--- config.mk ---
export PLATFORM = ihp-sg13g2
export DESIGN_NAME = lcell_circuit_tester
export DESIGN_NICKNAME = d
export VERILOG_FILES = /design/src/rtl/lcell_circuit_tester.sv
export SDC_FILE = /design/constraint.sdc
export NUM_CORES = 1
export LEC_CHECK = 0
export BUFFER_PORTS_ARGS = -buffer_cell sg13g2_buf_4
export CORE_MARGIN = 17
export CORE_UTILIZATION = 60
export CTS_CLUSTER_SIZE = 6
export DETAILED_ROUTE_END_ITERATION = 8
export PLACE_DENSITY = 0.88
export SETUP_SLACK_MARGIN = 0.3
export SLEW_MARGIN = 25
export SYNTH_ARGS = -nofsm -noshare
export SYNTH_HDL_FRONTEND = slang
export SYNTH_SLANG_ARGS = --single-unit
--- constraint.sdc ---
create_clock -name clk_i -period 2.15 [get_ports clk_i]
set_clock_uncertainty 0.15 [all_clocks]
set_input_delay 0.215 -clock clk_i [delete_from_list [all_inputs] [get_ports clk_i]]
set_output_delay 0.215 -clock clk_i [all_outputs]
set_load 0.01 [all_outputs]
--- src/rtl/lcell_circuit_tester.sv ---
// Exhaustive truth-table sequencer for a 4-in/1-out evolved LCELL netlist that may oscillate.
// Optional multi-sample instability detection is built when STABILITY_CHECK_EN is defined.
module lcell_circuit_tester #(
  parameter int unsigned IN_W       = 4,
  parameter int unsigned SETTLE_CYC = 16,
  parameter int unsigned SAMPLES    = 8,
  parameter int unsigned CNT_W      = 8
) (
  input  logic                 clk_i,
  input  logic                 rst_i,
  input  logic                 start_i,
  input  logic [2**IN_W-1:0]   expected_i,
  output logic [IN_W-1:0]      cut_in_o,
  input  logic                 cut_out_i,
  output logic                 busy_o,
  output logic                 done_o,
  output logic                 pass_o,
  output logic [2**IN_W-1:0]   mismatch_o,
  output logic [2**IN_W-1:0]   unstable_o
);

  localparam int unsigned NumVec = 2**IN_W;
  localparam logic [IN_W:0] LastVec = (IN_W+1)'(NumVec - 1);
  localparam logic [CNT_W-1:0] SettleLast = CNT_W'(SETTLE_CYC - 1);
`ifdef STABILITY_CHECK_EN
  localparam logic [CNT_W-1:0] SampleLast = CNT_W'(SAMPLES - 1);
`else
  // Exactly one sample per vector when instability is not being measured.
  localparam logic [CNT_W-1:0] SampleLast = CNT_W'(SAMPLES / SAMPLES - 1);
`endif

  typedef enum logic [2:0] {
    StIdle,
    StSettle,
    StSample,
    StEval,
    StDone
  } state_e;

  state_e              state_q;
  logic [CNT_W-1:0]    cnt_q;
  logic [IN_W:0]       vec_q;
  logic [NumVec-1:0]   exp_q;
  logic [NumVec-1:0]   mismatch_q;
  logic                busy_q;
  logic                done_q;
  logic                pass_q;
  logic [1:0]          sync_q;
  logic                cut_sync;
  logic [IN_W-1:0]     vidx;

`ifdef STABILITY_CHECK_EN
  logic [NumVec-1:0]   unstable_q;
  logic                s0_q;
`endif

  assign cut_sync = sync_q[1];
  assign vidx     = vec_q[IN_W-1:0];

  // The CUT output is asynchronous and may oscillate; never sample it directly.
  always_ff @(posedge clk_i) begin
    if (rst_i) begin
      sync_q <= '0;
    end else begin
      sync_q <= {sync_q[0], cut_out_i};
    end
  end

  always_ff @(posedge clk_i) begin
    if (rst_i) begin
      state_q    <= StIdle;
      cnt_q      <= '0;
      vec_q      <= '0;
      exp_q      <= '0;
      mismatch_q <= '0;
      busy_q     <= 1'b0;
      done_q     <= 1'b0;
      pass_q     <= 1'b0;
`ifdef STABILITY_CHECK_EN
      unstable_q <= '0;
      s0_q       <= 1'b0;
`endif
    end else begin
      done_q <= 1'b0;
      unique case (state_q)
        StIdle: begin
          if (start_i) begin
            state_q    <= StSettle;
            busy_q     <= 1'b1;
            cnt_q      <= '0;
            vec_q      <= '0;
            exp_q      <= expected_i;
            mismatch_q <= '0;
            pass_q     <= 1'b0;
`ifdef STABILITY_CHECK_EN
            unstable_q <= '0;
`endif
          end
        end
        StSettle: begin
          if (cnt_q == SettleLast) begin
            cnt_q   <= '0;
            state_q <= StSample;
          end else begin
            cnt_q <= cnt_q + 1'b1;
          end
        end
        StSample: begin
          if (cut_sync != exp_q[vidx]) begin
            mismatch_q[vidx] <= 1'b1;
          end
`ifdef STABILITY_CHECK_EN
          // First sample is the reference every later sample must agree with.
          if (cnt_q == '0) begin
            s0_q <= cut_sync;
          end else if (cut_sync != s0_q) begin
            unstable_q[vidx] <= 1'b1;
          end
`endif
          if (cnt_q == SampleLast) begin
            cnt_q   <= '0;
            state_q <= StEval;
          end else begin
            cnt_q <= cnt_q + 1'b1;
          end
        end
        StEval: begin
          if (vec_q == LastVec) begin
            state_q <= StDone;
          end else begin
            vec_q   <= vec_q + 1'b1;
            state_q <= StSettle;
          end
        end
        StDone: begin
          done_q  <= 1'b1;
          busy_q  <= 1'b0;
          pass_q  <= ~|mismatch_q & ~|unstable_o;
          vec_q   <= '0;
          state_q <= StIdle;
        end
        default: state_q <= StIdle;
      endcase
    end
  end

  assign cut_in_o   = vec_q[IN_W-1:0];
  assign busy_o     = busy_q;
  assign done_o     = done_q;
  assign pass_o     = pass_q;
  assign mismatch_o = mismatch_q;
`ifdef STABILITY_CHECK_EN
  assign unstable_o = unstable_q;
`else
  assign unstable_o = '0;
`endif

endmodule
==> results.sh, run 1 <==
export IMPL_run_status="complete, no violations"
export IMPL_postLayoutCellArea_sq_um=6470
export IMPL_gr_total_overflow=0
export IMPL_r2r_slack_ns=0.67
export IMPL_grt_pass1_vias=2479
export IMPL_clock_tree_htree_level_count=3
export IMPL_floorplan_die_width_um=127
export IMPL_grt_pass1_wl_um=14700
export IMPL_maxSlewHeadroom_pct=84.9
export IMPL_tap_cells=0
export IMPL_clock_tree_from_tritoncts="built"
export IMPL_routed_via_density=5.49
export IMPL_max_freq_ghz=0.675
export IMPL_setup_tns_ns=0
export IMPL_swShare_pct=15.6
export IMPL_postCtsSetupBuffers=0
export IMPL_antenna_found_initial=0
export IMPL_clock_sinks=53
export IMPL_worst_ep_required_time_ns=2.10
export IMPL_category_of_the_worst_setup_path_launch_point="register"
export IMPL_start_util_pct=61.7
export IMPL_globalRouteTotalUtil_pct=8.02
export IMPL_nFillCells=355
export IMPL_floorplan_rows=24
export IMPL_timing_reg2reg_worst_path_depth=6
export IMPL_grt_use_metal3_pct=12.1
export IMPL_worst_setup_path_type="reg2reg"
export IMPL_final_min_clock_period_ns=1.48
export IMPL_drv_fanout=0
export IMPL_ctsLongestPathBuffers=2
export IMPL_synth_sequential_area_ratio_pct=50.1
export IMPL_drt_pre_antenna_iters=4
export IMPL_yosys_top_cells_area="sg13g2_dfrbpq_1 50%, sg13g2_nand2_1 8.8%, sg13g2_a21oi_1 5.8%"
export IMPL_antenna_violating_nets_post_route=0
export IMPL_area_growth_synth_to_final_pct=24.7
export IMPL_final_setup_worst_slack_ns=0.668
export IMPL_io_pins=59
export IMPL_whs_endpoint="exp_q[9]"
export IMPL_fraction_of_final_layout_cells_sized_beyond_drive_strength_1_pct=14.2
export IMPL_critical_path_data_arrival_time_ns=1.43
export IMPL_metal3_length_um=3760
export IMPL_max_slew_worst_pin_slew_ns=0.378
export IMPL_fin_crit_sh_pct=68.9
export IMPL_placed_area_sq_um=6060
export IMPL_clock_buffer_count_from_cts=9
export IMPL_drt_iter0_markers=120
export IMPL_routed_wirelength_um=9120
export IMPL_clock_transition_at_the_registers_of_the_reported_paths_ns=0.05
export IMPL_min_path_type="in2reg"
export IMPL_num_antenna_cells=0
export IMPL_synth_avg_cell_area_sq_um=16.2
export IMPL_synth_seq_cells=53
export IMPL_share_clk_of_total_power_pct=19.8
export IMPL_gpl_final_weighted_congestion=0.479
export IMPL_routed_wl_metal4_um=383
export IMPL_p_int_mw=1.57
export IMPL_post_synth_inst_count=319
export IMPL_ys_types=32
export IMPL_cts_repair_resize_count=0
export IMPL_via_count=2400
export IMPL_yosysWarnings=1
export IMPL_final_max_slew_violation_count=0
export IMPL_finalSetupViolCount=0
export IMPL_maximum_number_of_pins_on_one_net_before_global_route_repair=9
export IMPL_max_cap_viol_count=0
export IMPL_synthesis_area_sq_um=5180
export IMPL_hpwl_um=7010
export IMPL_avgRoutedWirePerCell_um=20.9
export IMPL_final_net_count=456
export IMPL_port_buffer_count=42
export IMPL_regToRegEndpoint="vec_q[1]"
export IMPL_power_share_sequential_pct=73.1
export IMPL_routedLengthmetal2_um=4960
export IMPL_worstPathMaxFanout=8
export IMPL_net_switching_power_mw=0.291
export IMPL_die_area_sq_um=16100
export IMPL_top_usage_layer="Metal2"
export IMPL_grt_util_metal4_pct=0.266
export IMPL_core_area_sq_um=8400
export IMPL_power_static_leakage_nw=163
export IMPL_place_worst_setup_slack_ns=0.705
export IMPL_drcViolationCount=0
export IMPL_insertion_delay_ns=0.23
export IMPL_pwr_share_comb_pct=7.1
export IMPL_die_h_um=127
export IMPL_yosysTopAreaCell="sg13g2_dfrbpq_1"
export IMPL_worst_vdd_drop_uv=4070
export IMPL_worstHoldStart="expected_i[9]"
export IMPL_synth_top_area_share_pct=50.1
export IMPL_endpoint_kind="register"
export IMPL_final_power_mw=1.87
export IMPL_powerDensity_nw_per_um2=288
export IMPL_worstHoldPathCells=3
export IMPL_regToRegStartpoint="state_q[1]"
export IMPL_gr_usage_metal2_pct=20.8
export IMPL_ctsRootBufferMaster="sg13g2_buf_4"
export IMPL_finalHoldViolations=0
export IMPL_grt_setup_unrepaired="false"
[stage by stage]
stage               utilization, %  hold WS (ns)  std cells
floorplan                        -        0.0964        386
global placement              72.1         0.101        409
detailed placement            72.1         0.106        409
CTS                           76.7       0.00209        436
global route                  76.9        0.0128        437
finish                        76.9        0.0294        437
[worst max-delay path by stage]
stage,startpoint,endpoint,slack (ns),cells after the start
floorplan,vec_q[1],mismatch_o[12],0.91,6
global placement,vec_q[1],mismatch_o[3],0.73,5
detailed placement,vec_q[1],mismatch_o[2],0.71,5
CTS,vec_q[1],mismatch_o[2],0.69,5
global route,state_q[1],vec_q[1],0.59,6
finish,state_q[1],vec_q[1],0.67,6
[kinds of logic (layout without fill, tap and decap cells)]
logic type	after synthesis	in the layout	share of synthesized area [%]
AO/OA/AOI/OAI	63	63	11.3
XOR/XNOR	3	3	0.840
buffers and inverters	47	98	7.91
flip-flops	53	53	50.1
multiplexers	16	16	7.11
other	2	69	0.280
AND/OR/NAND/NOR	135	135	22.4
[critical path: stages, from the launching register on]
cell,delay [ns]
sg13g2_dfrbpq_1,0.22
sg13g2_buf_1,0.20
sg13g2_nand3b_1,0.22
sg13g2_buf_1,0.17
sg13g2_a21o_1,0.17
sg13g2_a21oi_1,0.12
sg13g2_o21ai_1,0.11
[power by group through the flow]
stage / clock network, mW / logic (mW) / registers, mW
3_3_place_gp: 0 / 0.108 / 1.38
3_5_place_dp: 0 / 0.109 / 1.38
2_1_floorplan: 0 / 0.0799 / 1.38
5_1_grt: 0.414 / 0.147 / 1.36
6_report: 0.369 / 0.132 / 1.36
4_1_cts: 0.380 / 0.127 / 1.36
[Yosys cell counts]
master	instances
sg13g2_a21o_1	1
sg13g2_a21oi_1	33
sg13g2_a221oi_1	2
sg13g2_a22oi_1	1
sg13g2_and2_1	4
sg13g2_and3_1	1
sg13g2_and4_1	2
sg13g2_and4_2	1
sg13g2_buf_1	33
sg13g2_buf_16	2
sg13g2_buf_2	4
sg13g2_dfrbpq_1	53
sg13g2_inv_1	8
sg13g2_mux2_1	3
sg13g2_mux2_2	10
sg13g2_mux4_1	3
sg13g2_nand2_1	63
sg13g2_nand2b_1	3
sg13g2_nand3_1	13
sg13g2_nand3b_1	4
sg13g2_nand4_1	8
sg13g2_nor2_1	10
sg13g2_nor2b_1	8
sg13g2_nor3_1	7
sg13g2_nor4_1	8
sg13g2_o21ai_1	26
sg13g2_or2_1	2
sg13g2_or4_1	1
sg13g2_tiehi	1
sg13g2_tielo	1
sg13g2_xnor2_1	1
sg13g2_xor2_1	2
[cell usage in the layout (no fill, tap or decap)]
cell and n:
sg13g2_nor4_1 8, sg13g2_nand2b_1 3, sg13g2_mux2_2 10, sg13g2_a21o_1 1, sg13g2_nand4_1 8, sg13g2_xnor2_1 1, sg13g2_and4_2 1, sg13g2_buf_4 51
sg13g2_inv_1 11, sg13g2_and3_1 1, sg13g2_nor2b_1 8, sg13g2_a21oi_1 33, sg13g2_nand3b_1 4, sg13g2_mux4_1 3, sg13g2_or4_1 1, sg13g2_and4_1 2
sg13g2_nand2_1 63, sg13g2_dlygate4sd3_1 16, sg13g2_xor2_1 2, sg13g2_a221oi_1 2, sg13g2_mux2_1 3, sg13g2_nor2_1 10, sg13g2_nor3_1 7, sg13g2_or2_1 2
sg13g2_nand3_1 13, sg13g2_and2_1 4, sg13g2_o21ai_1 26, sg13g2_buf_1 20, sg13g2_tielo 16, sg13g2_dfrbpq_1 53, sg13g2_a22oi_1 1, sg13g2_tiehi 53
[per-layer routing]
layer   vias to the layer above  share of wire (%)
Metal1                     1291                  -
Metal2                     1045                 54
Metal3                       62                 41
Metal4                        2                4.2
Metal5                        -               0.21
[sequential cells by signal (all words and copies together), names as in the netlist]
register    flops
exp_q          16
mismatch_o     16
cnt_q           8
vec_q           5
state_q         3
sync_q          2
busy_o          1
done_o          1
pass_o          1
[repair_timing]
| action | in CTS | in global routing |
|---|---|---|
| hold buffers | 15 | 1 |
| endpoints found under the setup margin | 0 | 0 |
| endpoints found under the hold margin | 15 | 1 |
[final cells by class]
type	count	area, sq um	area share [%]
clock inverters	3	16.3	0.253
repair buffers	78	1020	15.7
flip-flops and latches	53	2600	40.2
multi-input cells	217	2160	33.4
inverters	8	43.5	0.673
clock buffers	9	131	2.02
tie cells	69	501	7.74
No activity file was read; power rests on OpenSTA's default activity.
==> run 2: changes to the inputs <==
--- a/config.mk
+++ b/config.mk
@@ -7,10 +7,10 @@
 export LEC_CHECK = 0
 export BUFFER_PORTS_ARGS = -buffer_cell sg13g2_buf_4
 export CORE_MARGIN = 17
-export CORE_UTILIZATION = 60
+export CORE_UTILIZATION = 56
 export CTS_CLUSTER_SIZE = 6
 export DETAILED_ROUTE_END_ITERATION = 8
-export PLACE_DENSITY = 0.88
+export PLACE_DENSITY = 0.83
 export SETUP_SLACK_MARGIN = 0.3
 export SLEW_MARGIN = 25
 export SYNTH_ARGS = -nofsm -noshare
==> constraint.sdc (replaced) <==
create_clock -name clk_i -period 1.5 [get_ports clk_i]
set_clock_uncertainty 0.15 [all_clocks]
set_input_delay 0.15 -clock clk_i [delete_from_list [all_inputs] [get_ports clk_i]]
set_output_delay 0.15 -clock clk_i [all_outputs]
set_load 0.01 [all_outputs]
==> run 2 against run 1 <==
Against the previous run: clock power is 54% higher; non-clock buffer count increased by 21; flip-flop and latch count stayed put; sequential power rose by 44%; register-to-register slack lost 0.43 ns; die area up 5.2%; via count rose by 4.6%; final cell count is 5.7% higher; sequential share of layout area shrank 1.9 points; design area grew 5.6%; critical path type unchanged; critical endpoint is now mismatch_o[10]; highest routed layer is now Metal4.
==> results.sh, run 2 (synthesized netlist as in run 1, its figures left out) <==
export IMPL_final_max_slew_violation_count=0
export IMPL_run_status="complete, no violations"
export IMPL_ctsLongestPathBuffers=2
export IMPL_drcViolationCount=0
export IMPL_floorplan_die_width_um=130
export IMPL_finalHoldViolations=0
export IMPL_drt_iter0_markers=111
export IMPL_grt_pass1_vias=2451
export IMPL_insertion_delay_ns=0.24
export IMPL_grt_pass1_wl_um=15100
export IMPL_antenna_violating_nets_post_route=0
export IMPL_io_pins=59
export IMPL_clock_buffer_count_from_cts=9
export IMPL_gr_total_overflow=0
export IMPL_tap_cells=0
export IMPL_layout_commonest_cell="sg13g2_nand2_1"
export IMPL_routed_wirelength_um=9540
export IMPL_maxSlewHeadroom_pct=91.6
export IMPL_avgRoutedWirePerCell_um=20.7
export IMPL_num_antenna_cells=0
export IMPL_floorplan_rows=24
export IMPL_port_buffer_count=42
export IMPL_critical_path_data_arrival_time_ns=1.22
export IMPL_clock_tree_htree_level_count=3
export IMPL_max_slew_worst_pin_slew_ns=0.210
export IMPL_die_area_sq_um=17000
export IMPL_worstHoldStart="start_i"
export IMPL_die_h_um=130
export IMPL_worstPathMaxFanout=8
export IMPL_fraction_of_final_layout_cells_sized_beyond_drive_strength_1_pct=21.0
export IMPL_maximum_number_of_pins_on_one_net_before_global_route_repair=9
export IMPL_antenna_found_initial=0
export IMPL_clock_sinks=53
export IMPL_worstHoldPathCells=4
export IMPL_start_util_pct=59.8
export IMPL_globalRouteTotalUtil_pct=7.84
export IMPL_min_path_type="in2reg"
export IMPL_hpwl_um=7260
export IMPL_endpoint_kind="register"
export IMPL_ctsRootBufferMaster="sg13g2_buf_4"
export IMPL_fin_crit_sh_pct=84.5
export IMPL_powerDensity_nw_per_um2=402
export IMPL_critical_path_startpoint="vec_q[1]"
export IMPL_final_min_clock_period_ns=1.27
export IMPL_worst_setup_path_type="reg2reg"
export IMPL_area_growth_synth_to_final_pct=31.7
export IMPL_drt_pre_antenna_iters=4
export IMPL_timing_reg2reg_worst_path_depth=5
export IMPL_worst_ep_required_time_ns=1.46
export IMPL_finalHoldWorstSlack_ns=0.0669
export IMPL_clock_transition_at_the_registers_of_the_reported_paths_ns=0.05
export IMPL_category_of_the_worst_setup_path_launch_point="register"
export IMPL_max_cap_viol_count=0
export IMPL_drv_fanout=0
export IMPL_worst_vdd_drop_uv=4110
export IMPL_postLayoutCellArea_sq_um=6830
export IMPL_clock_tree_from_tritoncts="built"
export IMPL_grt_setup_unrepaired="true"
export IMPL_routed_via_density=5.44
export IMPL_core_area_sq_um=8670
export IMPL_final_net_count=477
export IMPL_gpl_final_weighted_congestion=0.507
export IMPL_max_freq_ghz=0.789
export IMPL_via_count=2511
export IMPL_power_static_leakage_nw=167
export IMPL_placed_area_sq_um=6110
export IMPL_finalSetupViolCount=0
export IMPL_setup_tns_ns=0
export IMPL_final_cell_mix="61 x sg13g2_nand2_1, 53 x sg13g2_tiehi, 51 x sg13g2_buf_4"
export IMPL_regToRegStartpoint="vec_q[1]"
-- run 2: cell count changes in the layout (fill, tap and decap cells not counted), moves of 3 or more --
cell             previous run  this run
sg13g2_dfrbpq_2             0         7
sg13g2_buf_2                0        11
sg13g2_buf_1               20        28
sg13g2_nor2_2               0         3
sg13g2_dfrbpq_1            53        46
sg13g2_buf_8                0         5
sg13g2_nor2_1              10         7
-- run 2: stage by stage --
stage	instances	total power, mW	util (%)	worst slack, ns
floorplan	386	2.09	-	0.300
global placement	414	2.14	70.5	0.198
detailed placement	414	2.15	70.5	0.170
CTS	450	2.74	77.1	0.248
global route	462	2.83	78.8	0.188
finish	462	2.74	78.8	0.233
-- run 2: area by class of cell --
class,count,area (sq um)
repair buffers,99,1280
tie cells,69,501
inverters,8,43.5
flip-flops and latches,53,2610
clock buffers,13,160
multi-input cells,217,2220
clock inverters,3,16.3
fillers,340,1840
-- run 2: power by group --
part / switching (mW) / internal [mW]
registers: 0.0168 / 1.94
logic: 0.108 / 0.107
clock network: 0.311 / 0.257
total: 0.436 / 2.31
-- run 2: worst paths after layout --
check	to	slack (ns)
hold / removal	state_q[0]	0.07
setup reg to reg	mismatch_o[10]	0.23
hold reg to reg	sync_q[1]	0.12
setup / recovery	mismatch_o[10]	0.23
-- run 2: timing repair --
action	4_1_cts	5_1_grt
resized for setup	16	16
pin swaps	4	11
hold endpoints to repair	17	0
hold buffers	17	0
setup buffers	3	12
setup endpoints to repair	45	43
-- run 2: critical path, cell delays in order, from the launching register on --
cell and delay, ns:
sg13g2_dfrbpq_2 0.20, sg13g2_buf_8 0.09, sg13g2_mux2_2 0.18, sg13g2_mux4_1 0.23, sg13g2_mux2_2 0.19, sg13g2_o21ai_1 0.10
-- run 2: metal layers --
layer   vias up  wire length [um]  global-route usage (%)
Metal5        -                 0                       0
Metal4        0               306                   0.110
Metal3       56              3800                    11.3
Metal2     1112              5440                    21.3
Metal1     1343                 -                       -
